--- src/rtl/fetch_pkg.sv ---
// Shared types and constants for the instruction-fetch stage.
package fetch_pkg;
    typedef enum logic [1:0] {
        S_ISSUE = 2'd0,
        S_WAIT  = 2'd1,
        S_HOLD  = 2'd2,
        S_DROP  = 2'd3
    } fetch_state_t;

    localparam logic [31:0] NOP_INSTR = 32'h0;
    localparam int OPC_HI = 31;
    localparam int OPC_LO = 26;

    function automatic logic [5:0] opcode_of(input logic [31:0] instr);
        return instr[OPC_HI:OPC_LO];
    endfunction
endpackage

--- src/rtl/instr_fetch_stage_if.sv ---
// Instruction-memory request/response bus: one request pulse, one response strobe.
interface instr_fetch_stage_if #(parameter int PC_W = 32) ();
    logic            req;
    logic [PC_W-1:0] addr;
    logic            rvalid;
    logic [31:0]     rdata;

    modport master (output req, output addr, input rvalid, input rdata);
    modport slave  (input req, input addr, output rvalid, output rdata);
endinterface

--- src/rtl/ifid_reg.sv ---
// IF/ID pipeline register; flush beats load beats hold, otherwise a bubble is inserted.
module ifid_reg
    import fetch_pkg::*;
#(
    parameter int PC_W = 32
) (
    input  logic            clk,
    input  logic            rst_n,
    input  logic            load,
    input  logic            flush,
    input  logic            hold,
    input  logic [31:0]     load_instr,
    input  logic [PC_W-1:0] load_pc4,
    output logic            valid,
    output logic [31:0]     instr,
    output logic [PC_W-1:0] pc4
);
    always_ff @(posedge clk) begin
        if (!rst_n) begin
            valid <= 1'b0;
            instr <= NOP_INSTR;
            pc4   <= '0;
        end else if (flush) begin
            valid <= 1'b0;
            instr <= NOP_INSTR;
        end else if (load) begin
            valid <= 1'b1;
            instr <= load_instr;
            pc4   <= load_pc4;
        end else if (!hold) begin
            valid <= 1'b0;
        end
    end
endmodule

--- src/rtl/instr_fetch_stage.sv ---
// Fetch stage: PC, single-outstanding request FSM, stall hold buffer and IF/ID register.
module instr_fetch_stage
    import fetch_pkg::*;
#(
    parameter int              PC_W     = 32,
    parameter logic [PC_W-1:0] RESET_PC = '0
) (
    input  logic                       clk,
    input  logic                       rst_n,
    instr_fetch_stage_if.master        imem,
    input  logic                       stall,
    input  logic                       redirect_valid,
    input  logic [PC_W-1:0]            redirect_pc,
    output logic                       ifid_valid,
    output logic [31:0]                ifid_instr,
    output logic [PC_W-1:0]            ifid_pc4,
    output logic [5:0]                 opcode
);
    localparam logic [PC_W-1:0] PC_STEP   = PC_W'(4);
    localparam logic [PC_W-1:0] WORD_MASK = ~PC_W'(3);

    fetch_state_t    state;
    logic [PC_W-1:0] pc;
    logic [PC_W-1:0] pc_next4;
    logic [31:0]     hold_buf;
    logic [31:0]     load_instr;
    logic            load;

    assign pc_next4 = pc + PC_STEP;

    // The request is a Moore output of S_ISSUE, masked while reset is held.
    assign imem.req  = rst_n && (state == S_ISSUE);
    assign imem.addr = pc;

    assign load = !redirect_valid && !stall &&
                  (((state == S_WAIT) && imem.rvalid) || (state == S_HOLD));
    assign load_instr = (state == S_HOLD) ? hold_buf : imem.rdata;

    always_ff @(posedge clk) begin
        if (!rst_n) begin
            state    <= S_ISSUE;
            pc       <= RESET_PC;
            hold_buf <= NOP_INSTR;
        end else if (redirect_valid) begin
            pc <= redirect_pc & WORD_MASK;
            // A request still in flight must be swallowed in S_DROP before reissuing.
            case (state)
                S_ISSUE:        state <= S_DROP;
                S_HOLD:         state <= S_ISSUE;
                S_WAIT, S_DROP: state <= imem.rvalid ? S_ISSUE : S_DROP;
            endcase
        end else begin
            case (state)
                S_ISSUE: state <= S_WAIT;
                S_WAIT: begin
                    if (imem.rvalid) begin
                        if (stall) begin
                            hold_buf <= imem.rdata;
                            state    <= S_HOLD;
                        end else begin
                            state <= S_ISSUE;
                        end
                    end
                end
                S_HOLD:  if (!stall) state <= S_ISSUE;
                S_DROP:  if (imem.rvalid) state <= S_ISSUE;
            endcase
            if (load) pc <= pc_next4;
        end
    end

    ifid_reg #(.PC_W(PC_W)) u_ifid (
        .clk        (clk),
        .rst_n      (rst_n),
        .load       (load),
        .flush      (redirect_valid),
        .hold       (stall),
        .load_instr (load_instr),
        .load_pc4   (pc_next4),
        .valid      (ifid_valid),
        .instr      (ifid_instr),
        .pc4        (ifid_pc4)
    );

    assign opcode = opcode_of(ifid_instr);
endmodule

--- src/flat_wrapper.sv ---
// flat-port wrapper written by rule: the top's interface ports become plain ports
module instr_fetch_stage_flat import fetch_pkg::*;
#(
    parameter int              PC_W     = 32,
    parameter logic [PC_W-1:0] RESET_PC = '0
)
  (clk, rst_n, stall, redirect_valid, redirect_pc, ifid_valid, ifid_instr, ifid_pc4, opcode, imem_req, imem_addr, imem_rvalid, imem_rdata);
  instr_fetch_stage_if #(.PC_W(PC_W)) imem_i ();
  input  logic clk;
  input  logic rst_n;
  input  logic stall;
  input  logic redirect_valid;
  input  logic [PC_W-1:0] redirect_pc;
  output logic ifid_valid;
  output logic [31:0] ifid_instr;
  output logic [PC_W-1:0] ifid_pc4;
  output logic [5:0] opcode;
  output wire logic [$bits(imem_i.req)-1:0] imem_req;
  output wire logic [$bits(imem_i.addr)-1:0] imem_addr;
  input wire logic [$bits(imem_i.rvalid)-1:0] imem_rvalid;
  input wire logic [$bits(imem_i.rdata)-1:0] imem_rdata;
  assign imem_req = imem_i.req;
  assign imem_addr = imem_i.addr;
  assign imem_i.rvalid = imem_rvalid;
  assign imem_i.rdata = imem_rdata;
  instr_fetch_stage #(.PC_W(PC_W), .RESET_PC(RESET_PC)) u_core (.clk(clk), .rst_n(rst_n), .imem(imem_i), .stall(stall), .redirect_valid(redirect_valid), .redirect_pc(redirect_pc), .ifid_valid(ifid_valid), .ifid_instr(ifid_instr), .ifid_pc4(ifid_pc4), .opcode(opcode));
endmodule
--- config.mk ---
export PLATFORM = ihp-sg13g2
export DESIGN_NAME = instr_fetch_stage_flat
export DESIGN_NICKNAME = d
export VERILOG_FILES = /design/src/rtl/fetch_pkg.sv /design/src/rtl/instr_fetch_stage_if.sv /design/src/rtl/ifid_reg.sv /design/src/rtl/instr_fetch_stage.sv /design/src/flat_wrapper.sv
export SDC_FILE = /design/constraint.sdc
export NUM_CORES = 1
export LEC_CHECK = 0
export ABC_AREA = 1
export BUFFER_PORTS_ARGS = -buffer_cell sg13g2_buf_2
export CAP_MARGIN = 20
export CORE_UTILIZATION = 50
export DETAILED_ROUTE_END_ITERATION = 6
export HOLD_SLACK_MARGIN = 0.12
export PLACE_DENSITY = 0.77
export SLEW_MARGIN = 15
export SYNTH_ARGS = -nofsm -noshare
export SYNTH_HDL_FRONTEND = slang
export SYNTH_SLANG_ARGS = --single-unit
--- constraint.sdc ---
create_clock -name clk -period 2.3 [get_ports clk]
set_clock_uncertainty 0.1 [all_clocks]
set_input_delay 0.46 -clock clk [delete_from_list [all_inputs] [get_ports clk]]
set_output_delay 0.46 -clock clk [all_outputs]
set_load 0.01 [all_outputs]
## After elaboration in Yosys (flattened, before gate mapping)

Cells that the tools add are included.

- Eq/ne operators: 7
- Bitwise operators: 2
- Mux-type cells: 13
- Reductions and logical operators: 14
- Add/subtract/negate cells: 1

Operators by type and width:

| operator | count |
|---|---|
| $mux 32 | 3 |
| $add 32x3->32 const B | 1 |
| $mux 2 | 6 |
| $ne 3x3->1 const B | 3 |
| $pmux 2 s4 | 1 |
| $pmux 2 s3 | 1 |
| $eq 2x2->1 const B | 2 |
| $logic_and 1x1->1 | 4 |
| $reduce_and 4->1 | 1 |
| $reduce_or 2->1 | 2 |
| $reduce_and 3->1 | 1 |
| $eq 2x1->1 const B | 1 |
| $logic_not 1->1 | 2 |
| $logic_not 2->1 | 1 |
| $mux 1 | 2 |
| $ne 2x1->1 const B | 1 |
| $not 1->1 | 2 |
| $reduce_and 2->1 | 1 |
| $reduce_bool 2->1 | 1 |
| $logic_or 1x1->1 | 1 |

- Input bits: 69
- Flip-flop bits (word level): 131

## Logic depth before layout (Yosys ltp)

Gate-level depths: netlist (run 1).

- Word-level depth: 6
- Gate-level depth with buffers: 11
- Gate-level depth less buffers: 11

## Modules after synthesis

Synthesis (run 1) repeated with hierarchy kept, for this count alone.

- Cell total of the unflattened synthesis: 803
- Area total of the unflattened synthesis: 12088.2 um^2

By module, submodules not included:

| module | instances | cells each | area an instance (um^2) |
|---|---|---|---|
| instr_fetch_stage | 1 | 454 | 6469.0 |
| ifid_reg | 1 | 349 | 5619.2 |

## Worst setup path after synthesis (run 1)

Ideal clock, no wire load.

- Path type: register to register
- Start: register u_core.pc[2], in the netlist u_core.imem.addr[2]
- End: register u_core.pc[30], in the netlist u_core.imem.addr[30]
- Arrival: 1.587 ns
- Slack: 0.487 ns
- Stages on the path, launching flop included: 11
- Cell sequence: dfrbpq_1 > nand3_1 > nor3_2 > nand4_1 > nor3_2 > nand4_1 > nor3_2 > nand3_1 > nand2b_2 > nand3_1 > a21oi_1

- Longest elaborated chain between the ends: 3

RTL lines:

| element | RTL line | text |
|---|---|---|
| from (decl) | instr_fetch_stage.sv:23 | `logic [PC_W-1:0] pc;` |
| from (signal assigned) | instr_fetch_stage.sv:45 | `pc <= redirect_pc & WORD_MASK;` |
| from (signal assigned) | instr_fetch_stage.sv:68 | `if (load) pc <= pc_next4;` |
| $add 32x3->32 | instr_fetch_stage.sv:29 | `assign pc_next4 = pc + PC_STEP;` |
| $mux 32 | instr_fetch_stage.sv:68 |  |
| $mux 32 | instr_fetch_stage.sv:44 | `end else if (redirect_valid) begin` |

Every way passes these cells. The select of a mux whose other input is x is not followed.
A chain may end at the register's enable or synchronous reset.

## Worst setup path after layout (run 1)

- Start: register u_core.pc[3], in the netlist u_core.imem.addr[3]
- End: register u_core.u_ifid.pc4[20]

- Longest elaborated chain between the ends: 1

RTL lines:

| element | RTL line | text |
|---|---|---|
| $add 32x3->32 | instr_fetch_stage.sv:29 |  |
| to (signal assigned) | ifid_reg.sv:29 | `pc4 <= load_pc4;` |
| to (decl) | ifid_reg.sv:16 | `output logic [PC_W-1:0] pc4` |

Every way passes these cells.

==> flow_metrics.tcl, run 1 <==
set metrics [dict create \
    clkLatencyLatePin_ps 360 \
    place.gp.congestion 0.536 \
    worstMarginPinSlew_ps 377 \
    pwr-share-seq_pct 49.1 \
    fin_crit_ps 2020 \
    grt_max_degree 17 \
    fmax_mhz 495 \
    comb_power_share_pct 6.0 \
    clkSlewWorstSetupHoldPaths_ps 20 \
    ant_nets 0 \
    drv_cap 0 \
    final-max-slew-violation-count 0 \
    cts.htree.levels 5 \
    required_ps 2430 \
    wl_mm 23.9 \
    dp_cells 988 \
    cts_tree "done" \
    grt_setup_unrepaired "false" \
    power.leakage_uw 0.484 \
    hold_buffers 0 \
    wire_per_inst_um 23.0 \
    die_w_um 182 \
    ys_types 20 \
    p_switching_uw 1090 \
    path_class "reg -> reg" \
    die_y_um 182 \
    cts_root_buf "buf_8" \
    crit_fanout 5 \
    ys_ff_latch 127 \
    grt_first_pass_wirelength_mm 36.9 \
    antenna_found_initial 0 \
    nNetsFinal 1110 \
    remaining_drc_errors 0 \
    total_power_uw 6400 \
    drt-pass1-iter-count 4 \
    final_area_mm2 0.0149 \
    hold_viol 0 \
    fanout_violations 1 \
    routed_via_density 5.35 \
    powerDensity_mw_per_mm2 430 \
    swShare_pct 17.1 \
    grt_pass1_vias 5646 \
    rows 38 \
    taps 0 \
    port_buffers 166 \
    grt_overflow 0 \
    finalSetupTns_ps 0 \
    arrival_ps 2150 \
    core_area_mm2 0.0210 \
    ir_worst_vdd_mv 5.98 \
    relSlewSlack_pct 85.0 \
    die_area_mm2 0.0331 \
    crit_path_end_kind "flip-flop" \
    stdcell_count 1040 \
    drive_gt1_share_pct 21.8 \
    clkPwrFrac_pct 44.9 \
    setup_viol 0 \
    synth_area_mm2 0.0108 \
    ys_seq_area_share_pct 57.6 \
    worst_setup_path_start_kind "flip-flop" \
    initialDrtViolationCount 256 \
    diodes 0 \
    violations "max-fanout violations" \
    cts_inserted_buffers 49 \
    grt.total_usage_pct 9.59 \
    ys_warn_count 1 \
    start_util_pct 51.4 \
    areaGrowthSynthToFinish_pct 37.8 \
    syn_avg_cell_area_um2 15.9 \
    r2r_setup_slack_ps 280 \
    cts.path.max_buffers 3 \
    dpl.hpwl_mm 18.4 \
    post-route-period-util_pct 87.8 \
    place_area_mm2 0.0134 \
    clkSinkCount 127 \
    vias 5560 \
    p_int_uw 5310 \
    io_pins 173 \
    min_path_type "reg -> reg" \
    synthCells 681 \
    status "complete, but fails checks" \
]
## cell usage after synthesis
cell	n	area (µm²)
o21ai_1	69	626
a21oi_1	170	1540
nor3_2	3	49.0
tiehi	1	7.26
xor2_1	1	14.5
nand3b_1	3	38.1
nand2b_1	12	109
nand3_1	19	172
nor2_1	52	377
tielo	1	7.26
inv_1	69	376
nand2_1	55	399
nand4_1	5	54.4
buf_2	2	18.1
nor3_1	4	36.3
nor2b_1	1	9.07
a22oi_1	31	336
nand2b_2	1	14.5
dfrbpq_1	127	6220
buf_1	55	399
## worst paths after layout
path | start | end | depth (start not counted)
setup reg to reg | u_core.imem.addr[3]$_SDFFE_PN0P_ | u_core.u_ifid.pc4[20]$_SDFFE_PN0P_ | 12
hold reg to reg | u_core.hold_buf[14]$_SDFFE_PN0P_ | u_core.hold_buf[14]$_SDFFE_PN0P_ | 2
hold / removal | u_core.hold_buf[14]$_SDFFE_PN0P_ | u_core.hold_buf[14]$_SDFFE_PN0P_ | 2
setup / recovery | u_core.imem.addr[3]$_SDFFE_PN0P_ | u_core.u_ifid.pc4[20]$_SDFFE_PN0P_ | 12
## critical path: stages (launching register included)
cell and delay [ps]:
dfrbpq_1 220, nand3_1 190, nor3_2 120, nand4_1 120, buf_4 120, nor3_2 120, nand2_1 140, nor2_1 120
nand2_1 130, nor2_1 150, a21oi_1 100, nand3b_1 180, a21oi_1 90
## per-stage QoR
step	setup slack (ps)	utilization, %	hold WS, ps
3_5_place_dp	204	63.5	182
6_report	281	70.8	190
5_1_grt	28.0	70.8	190
4_1_cts	162	70.7	181
3_3_place_gp	289	63.5	181
2_1_floorplan	487	-	169
## sequential cells by signal (all words and copies together) (netlist names)
name	cells
u_core.hold_buf	32
u_core.u_ifid.instr	32
u_core.imem.addr	30
u_core.u_ifid.pc4	30
u_core.state	2
u_core.u_ifid.valid	1
## layout make-up
cell class | instances | area, µm²
clock buffers | 49 | 1500
fillers | 979 | 6140
clock inverters | 1 | 5.44
tie cells | 131 | 951
inverters | 69 | 376
multi-input cells | 426 | 3780
repair buffers | 237 | 2050
flip-flops and latches | 127 | 6220
## kinds of logic (layout without fill, tap and decap cells)
family | count (synthesis) | after routing | synth area share, %
other | 2 | 131 | 0.134
AO/OA/AOI/OAI | 270 | 270 | 23.2
buffers and inverters | 126 | 356 | 7.34
XOR/XNOR | 1 | 1 | 0.134
flip-flops | 127 | 127 | 57.6
AND/OR/NAND/NOR | 155 | 155 | 11.7
## metal layers
metal   vias up  GRT usage, %  wire, µm
Metal5        -             0        14
Metal4        2         0.108       588
Metal3       98          14.8     10300
Metal2     2464          24.5     13000
Metal1     2996             -         -
## cells in the final DEF, fill, tap and decap left out
| master | synthesis | final |
|---|---|---|
| nand3_1 | 19 | 19 |
| buf_8 | 0 | 33 |
| nor2b_1 | 1 | 1 |
| inv_1 | 69 | 70 |
| nand4_1 | 5 | 5 |
| a21oi_1 | 170 | 170 |
| nand2b_1 | 12 | 12 |
| a22oi_1 | 31 | 31 |
| nor3_2 | 3 | 3 |
| nor2_1 | 52 | 52 |
| tielo | 1 | 4 |
| o21ai_1 | 69 | 69 |
| dfrbpq_1 | 127 | 127 |
| buf_2 | 2 | 171 |
| buf_4 | 0 | 3 |
| nand3b_1 | 3 | 3 |
| xor2_1 | 1 | 1 |
| tiehi | 1 | 127 |
| buf_1 | 55 | 63 |
| buf_16 | 0 | 16 |
| nor3_1 | 4 | 4 |
| nand2_1 | 55 | 55 |
| nand2b_2 | 1 | 1 |
## power groups by stage
| stage | combinational, µW | sequential (µW) | clock, µW |
|---|---|---|---|
| after detailed placement | 375 | 3170 | 0 |
| after global routing | 428 | 3150 | 3000 |
| final | 383 | 3150 | 2870 |
| after CTS | 379 | 3150 | 2890 |
| after global placement | 370 | 3160 | 0 |
| after floorplan | 200 | 3170 | 0 |
## timing repair
action                                  in CTS  in global routing
setup buffers                                0                  2
endpoints found under the setup margin       0                  6
gates resized for setup                      0                  0
Note: power is estimated with default switching activity, not from simulation.
==> inputs of run 2 (changes only) <==
--- a/config.mk
+++ b/config.mk
@@ -5,13 +5,14 @@
 export SDC_FILE = /design/constraint.sdc
 export NUM_CORES = 1
 export LEC_CHECK = 0
-export ABC_AREA = 1
+export ABC_AREA = 0
 export BUFFER_PORTS_ARGS = -buffer_cell sg13g2_buf_2
 export CAP_MARGIN = 20
 export CORE_UTILIZATION = 50
 export DETAILED_ROUTE_END_ITERATION = 6
+export GPL_TIMING_DRIVEN = 0
 export HOLD_SLACK_MARGIN = 0.12
-export PLACE_DENSITY = 0.77
+export PLACE_DENSITY = 0.75
 export SLEW_MARGIN = 15
 export SYNTH_ARGS = -nofsm -noshare
 export SYNTH_HDL_FRONTEND = slang
==> flow_metrics.tcl, run 2 <==
set metrics [dict create \
    synth_common_cells "dfrbpq_1 (127), nor2_1 (99), a21oi_1 (75)" \
    crit_family "buffers and inverters" \
    place.gp.congestion 0.527 \
    total_power_uw 6530 \
    cts.path.max_buffers 3 \
    ys_ff_latch 127 \
    nNetsFinal 1228 \
    layout_commonest_cell "buf_2" \
    io_pins 173 \
    cts_root_buf "buf_8" \
    wl_mm 30.0 \
    required_ps 1740 \
    drv_cap 0 \
    cp_cell_sequence "buf_1, inv_1, buf_2, buf_1, buf_4, buf_1, buf_2, nor3_2, buf_2" \
    fmax_mhz 465 \
    die_y_um 192 \
    crit_path_end_kind "output port" \
    die_area_mm2 0.0369 \
    ys_seq_area_share_pct 50.4 \
    remaining_drc_errors 0 \
    final-max-slew-violation-count 0 \
    power.leakage_uw 0.572 \
    layout_common_cells "buf_2 (178), dfrbpq_1 (127), tiehi (127), buf_1 (114), nor2_1 (99)" \
    synthCells 760 \
    cts_tree "done" \
    synth_area_leaders "dfrbpq_1 (50%), nor2_1 (5.8%), a21oi_1 (5.5%)" \
    drt-pass1-iter-count 4 \
    vias 6431 \
    ys_warn_count 1 \
    fillerInstances 1209 \
    crit_buf_inv 8 \
    wire_per_inst_um 25.9 \
    port_buffers 164 \
    violations "max-fanout violations" \
    grt_pass1_vias 6653 \
    die_w_um 192 \
    diodes 0 \
    hold_viol 0 \
    rows 41 \
    drive_gt1_share_pct 20.6 \
    areaGrowthSynthToFinish_pct 35.3 \
    path_class "in -> out" \
    reg_top3 "u_core.hold_buf: 32 flops, u_core.u_ifid.instr: 32 flops" \
    synth_area_mm2 0.0123 \
    relSlewSlack_pct 83.5 \
    grt_first_pass_wirelength_mm 45.6 \
    dp_cells 1108 \
    final_area_mm2 0.0167 \
    start_util_pct 50.9 \
    clkLatencyLatePin_ps 370 \
    status "complete, but fails checks" \
    post-route-period-util_pct 93.4 \
    fanout_violations 1 \
    crit_path_top_delay_cell "buf_2" \
    grt_setup_unrepaired "false" \
    ir_worst_vdd_mv 6.32 \
    cpPeakStageDelay_ps 150 \
    clkSlewWorstSetupHoldPaths_ps 20 \
    yosys.cell_count.top_type "dfrbpq_1" \
    setup_viol 0 \
    cts.htree.levels 5 \
    cts_inserted_buffers 49 \
    arrival_ps 1590 \
    dpl.hpwl_mm 23.4 \
    place_area_mm2 0.0152 \
    routed_via_density 5.55 \
    syn_avg_cell_area_um2 16.2 \
    ys_types 31 \
    final_util_pct 68.8 \
    yosys.area.top_type_share_pct 50.4 \
    synth_ff_type "dfrbpq_1" \
    stdcell_count 1158 \
    clkSinkCount 127 \
    core_area_mm2 0.0243 \
    fin_crit_ps 2150 \
    worstMarginPinSlew_ps 414 \
    antenna_found_initial 0 \
    grt_max_degree 17 \
    grt_overflow 0 \
    grt.total_usage_pct 10.9 \
    ant_nets 0 \
    initialDrtViolationCount 303 \
    worst_setup_path_start_kind "input port" \
    min_path_type "in -> reg" \
    taps 0 \
    yosysTopAreaCell "dfrbpq_1" \
    powerDensity_mw_per_mm2 392 \
    crit_fanout 8 \
]
run 2: changes by cell type after synthesis, moves of 11 or more:
cell	change
xor2_1	+31
a22oi_1	-31
inv_1	-57
nand3_1	+15
mux2_1	+32
o21ai_1	-33
nand2b_1	+22
nor4_1	+11
nand4_1	+23
nor3_1	+51
nor2_1	+47
a21oi_1	-95
run 2: logic make-up (layout without fill, tap and decap cells):
family                    Yosys count  after routing  synth area share [%]
AOI/OAI and AO/OA                 114            114                  8.47
xor gates and xnor gates           41             41                  4.83
buffers and inverters              93            362                  6.16
DFF                               127            127                  50.4
muxes                              32             32                  4.71
other                               2            131                 0.118
and+or+nand+nor                   351            351                  25.3
run 2: repair_timing:
action	in CTS	in global routing
hold buffers	0	0
resized for setup	2	4
setup endpoints to repair	1	3
setup buffers	0	0
run 2: power breakdown:
| group | switching (µW) | internal, µW | total [µW] |
|---|---|---|---|
| Sequential | 46.1 | 3100 | 3150 |
| Clock | 830 | 2060 | 2890 |
| Combinational | 280 | 215 | 495 |
| Total | 1160 | 5380 | 6530 |
run 2: worst register-to-register path, stage by stage, from the launching register on:
cell and delay, ps:
dfrbpq_1 200, nand2b_1 90, buf_2 100, buf_1 160, a21o_1 150, buf_2 80, buf_1 150, nor2_1 90
buf_2 100, buf_1 200, buf_1 140, buf_1 220, nand4_1 160, nand3_1 60
run 2: metal layers:
metal   part of all wire, %  wire length [µm]  track usage [%]  vias to the layer above
Metal4                  3.0               889            0.109                        4
Metal5                0.077                23                0                        -
Metal3                   45             13600             17.8                      156
Metal1                    -                 -                -                     3370
Metal2                   52             15500             26.4                     2901
run 2: final timing paths:
| path | from | endpoint | slack [ps] | depth (start not counted) |
|---|---|---|---|---|
| worst min register to register | u_core.u_ifid.pc4[30]$_SDFFE_PN0P_ | u_core.u_ifid.pc4[30]$_SDFFE_PN0P_ | 200 | 2 |
| worst max register to register | u_core.state[0]$_SDFFE_PN0P_ | u_core.u_ifid.pc4[23]$_SDFFE_PN0P_ | 190 | 13 |
| worst max-delay path | rst_n | imem_req | 150 | 9 |
| worst min-delay path | redirect_pc[9] | u_core.imem.addr[9]$_SDFFE_PN0P_ | 170 | 3 |
run 2: final cells by class:
cell class              instances  area, µm²  area share [%]
multi-input cells             538       5340            32.0
repair buffers                219       1900            11.4
flip-flops and latches        127       6220            37.3
tie cells                     131        951            5.70
plain buffers                  81        695            4.16
clock buffers                  49       1500            9.01
clock inverters                 1       5.44          0.0326
inverters                      12       65.3           0.391
run 2: metrics by stage:
stage               setup slack, ps  hold WS [ps]  TNS, ps
floorplan                       604           183        0
detailed placement             -112           194     -112
CTS                            17.4           146        0
global route                   17.7           141        0
global placement                141           176        0
finish                          151           170        0
==> inputs of run 3 (changes only) <==
--- a/config.mk
+++ b/config.mk
@@ -8,6 +8,7 @@
 export ABC_AREA = 0
 export BUFFER_PORTS_ARGS = -buffer_cell sg13g2_buf_2
 export CAP_MARGIN = 20
+export CORE_MARGIN = 20
 export CORE_UTILIZATION = 50
 export DETAILED_ROUTE_END_ITERATION = 6
 export GPL_TIMING_DRIVEN = 0
==> flow_metrics.tcl, run 3 (synthesis results as in run 2) <==
set metrics [dict create \
    diodes 0 \
    arrival_ps 1580 \
    cts.path.max_buffers 3 \
    crit_fanout 8 \
    whs_path_depth 3 \
    clkLatencyLatePin_ps 370 \
    rows 40 \
    grt.total_usage_pct 10.5 \
    reg2reg_from "u_core.state[0]$_SDFFE_PN0P_" \
    drv_cap 0 \
    grt_first_pass_wirelength_mm 46.5 \
    grt-busiest-layer "Metal2" \
    drive_gt1_share_pct 20.6 \
    hold_buffers 0 \
    fmax_mhz 467 \
    taps 0 \
    power.leakage_uw 0.540 \
    clkSinkCount 127 \
    required_ps 1740 \
    clkPwrFrac_pct 44.2 \
    hold_viol 0 \
    post-route-period-util_pct 93.2 \
    worst_setup_path_start_kind "input port" \
    fanout_violations 1 \
    cp_cell_sequence "buf_1, inv_1, buf_2, buf_1, buf_4, buf_1, buf_2, nor3_2, buf_2" \
    p_switching_uw 1150 \
    crit_family "buffers and inverters" \
    relSlewSlack_pct 82.0 \
    areaGrowthSynthToFinish_pct 35.3 \
    min_to "u_core.hold_buf[31]$_SDFFE_PN0P_" \
    use_metal3_pct 17.5 \
    vias 6401 \
    grt_max_degree 17 \
    swShare_pct 17.7 \
    violations "max-fanout violations" \
    place_area_mm2 0.0152 \
    remaining_drc_errors 0 \
    antenna_found_initial 0 \
    final-max-slew-violation-count 0 \
    wl_mm 30.4 \
    crit_path_end_kind "output port" \
    grt_overflow 0 \
    reg_top3 "u_core.hold_buf: 32 flops, u_core.u_ifid.instr: 32 flops" \
    powerDensity_mw_per_mm2 391 \
    p_int_uw 5380 \
    nNetsFinal 1228 \
    comb_power_share_pct 7.6 \
    grt_pass1_vias 6767 \
    die_w_um 197 \
    cts_tree "done" \
    crit_buf_inv 8 \
    core_area_mm2 0.0237 \
    finalSetupTns_ps 0 \
    place.gp.congestion 0.556 \
    pwr-share-seq_pct 48.2 \
    metal2_usage_pct 25.0 \
    min_from "imem_rdata[31]" \
    cts_setup_buffers 0 \
    wire_per_inst_um 26.3 \
    fillerInstances 1154 \
    final_area_mm2 0.0167 \
    path_class "in -> out" \
    crit_path_top_delay_cell "buf_2" \
    min_path_type "in -> reg" \
    layout_commonest_cell "buf_2" \
    grt_setup_unrepaired "false" \
    total_power_uw 6530 \
    grt_use_metal4_pct 0.274 \
    io_pins 173 \
    cts.htree.levels 5 \
    clkSlewWorstSetupHoldPaths_ps 20 \
    r2r_end "u_core.u_ifid.instr[25]$_SDFFE_PP0P_" \
    cts_inserted_buffers 49 \
    cpPeakStageDelay_ps 140 \
    status "complete, but fails checks" \
    rr_worst_depth 12 \
    drt-pass1-iter-count 4 \
    cts_root_buf "buf_8" \
    layout_common_cells "buf_2 (178), dfrbpq_1 (127), tiehi (127), buf_1 (114), nor2_1 (99)" \
    setup_viol 0 \
    worstMarginPinSlew_ps 452 \
    routed_via_density 5.53 \
    port_buffers 164 \
    die_y_um 197 \
    r2r_setup_slack_ps 240 \
    dpl.hpwl_mm 23.9 \
    ir_worst_vdd_mv 7.50 \
    start_util_pct 52.1 \
    ant_nets 0 \
    initialDrtViolationCount 385 \
    die_area_mm2 0.0388 \
    fin_crit_ps 2140 \
]
run 3: worst reg2reg max path, stage by stage (launching register included):
cell and delay (ps):
dfrbpq_1 210, nand2b_1 90, buf_2 90, buf_1 200, a21o_1 160, buf_2 80
buf_1 190, buf_1 150, buf_2 160, buf_1 130, buf_1 180, nor2_1 80
nor3_1 110
run 3: per-stage QoR:
stage | hold slack [ps] | setup WS, ps | utilization [%] | instances
after floorplan | 183 | 604 | - | 889
after global placement | 177 | 117 | 62.4 | 1053
after detailed placement | 180 | -102 | 64.1 | 1108
after CTS | 141 | 6.14 | 70.5 | 1158
after global routing | 143 | 14.7 | 70.5 | 1158
final | 169 | 157 | 70.5 | 1158
run 3: timing repair:
item	CTS	global route
cloned	0	0
resized for setup	2	4
setup endpoints to repair	1	8
run 3: final cells by class:
type	instances	area [µm²]	share of cell area (%)
clock inverter	1	5.44	0.0326
buffer	81	695	4.16
inverter	12	65.3	0.391
clock buffer	49	1500	9.01
timing repair buffer	219	1900	11.4
sequential	127	6220	37.3
multi-input combinational	538	5340	32.0
tie	131	951	5.70
run 3: routing by layer:
| metal | share of wire, % | wire [µm] |
|---|---|---|
| Metal5 | 0.089 | 27 |
| Metal3 | 47 | 14200 |
| Metal2 | 50 | 15300 |
| Metal4 | 2.8 | 852 |
run 3: worst max path at each step:
stage                     cells after the start  slack [ps]        to  startpoint
after CTS                                     9           6  imem_req       rst_n
after global placement                        6         120  imem_req       rst_n
after floorplan                               5         600  imem_req       rst_n
after detailed placement                      9        -100  imem_req       rst_n
after global routing                          9          10  imem_req       rst_n
final                                         9         160  imem_req       rst_n
run 3: power by group through the flow:
| stage | logic (µW) | registers, µW | clock network, µW |
|---|---|---|---|
| after CTS | 494 | 3150 | 2900 |
| after global placement | 460 | 3170 | 0 |
| after floorplan | 269 | 3180 | 0 |
| after global routing | 551 | 3160 | 3020 |
| final | 497 | 3150 | 2890 |
| after detailed placement | 489 | 3170 | 0 |
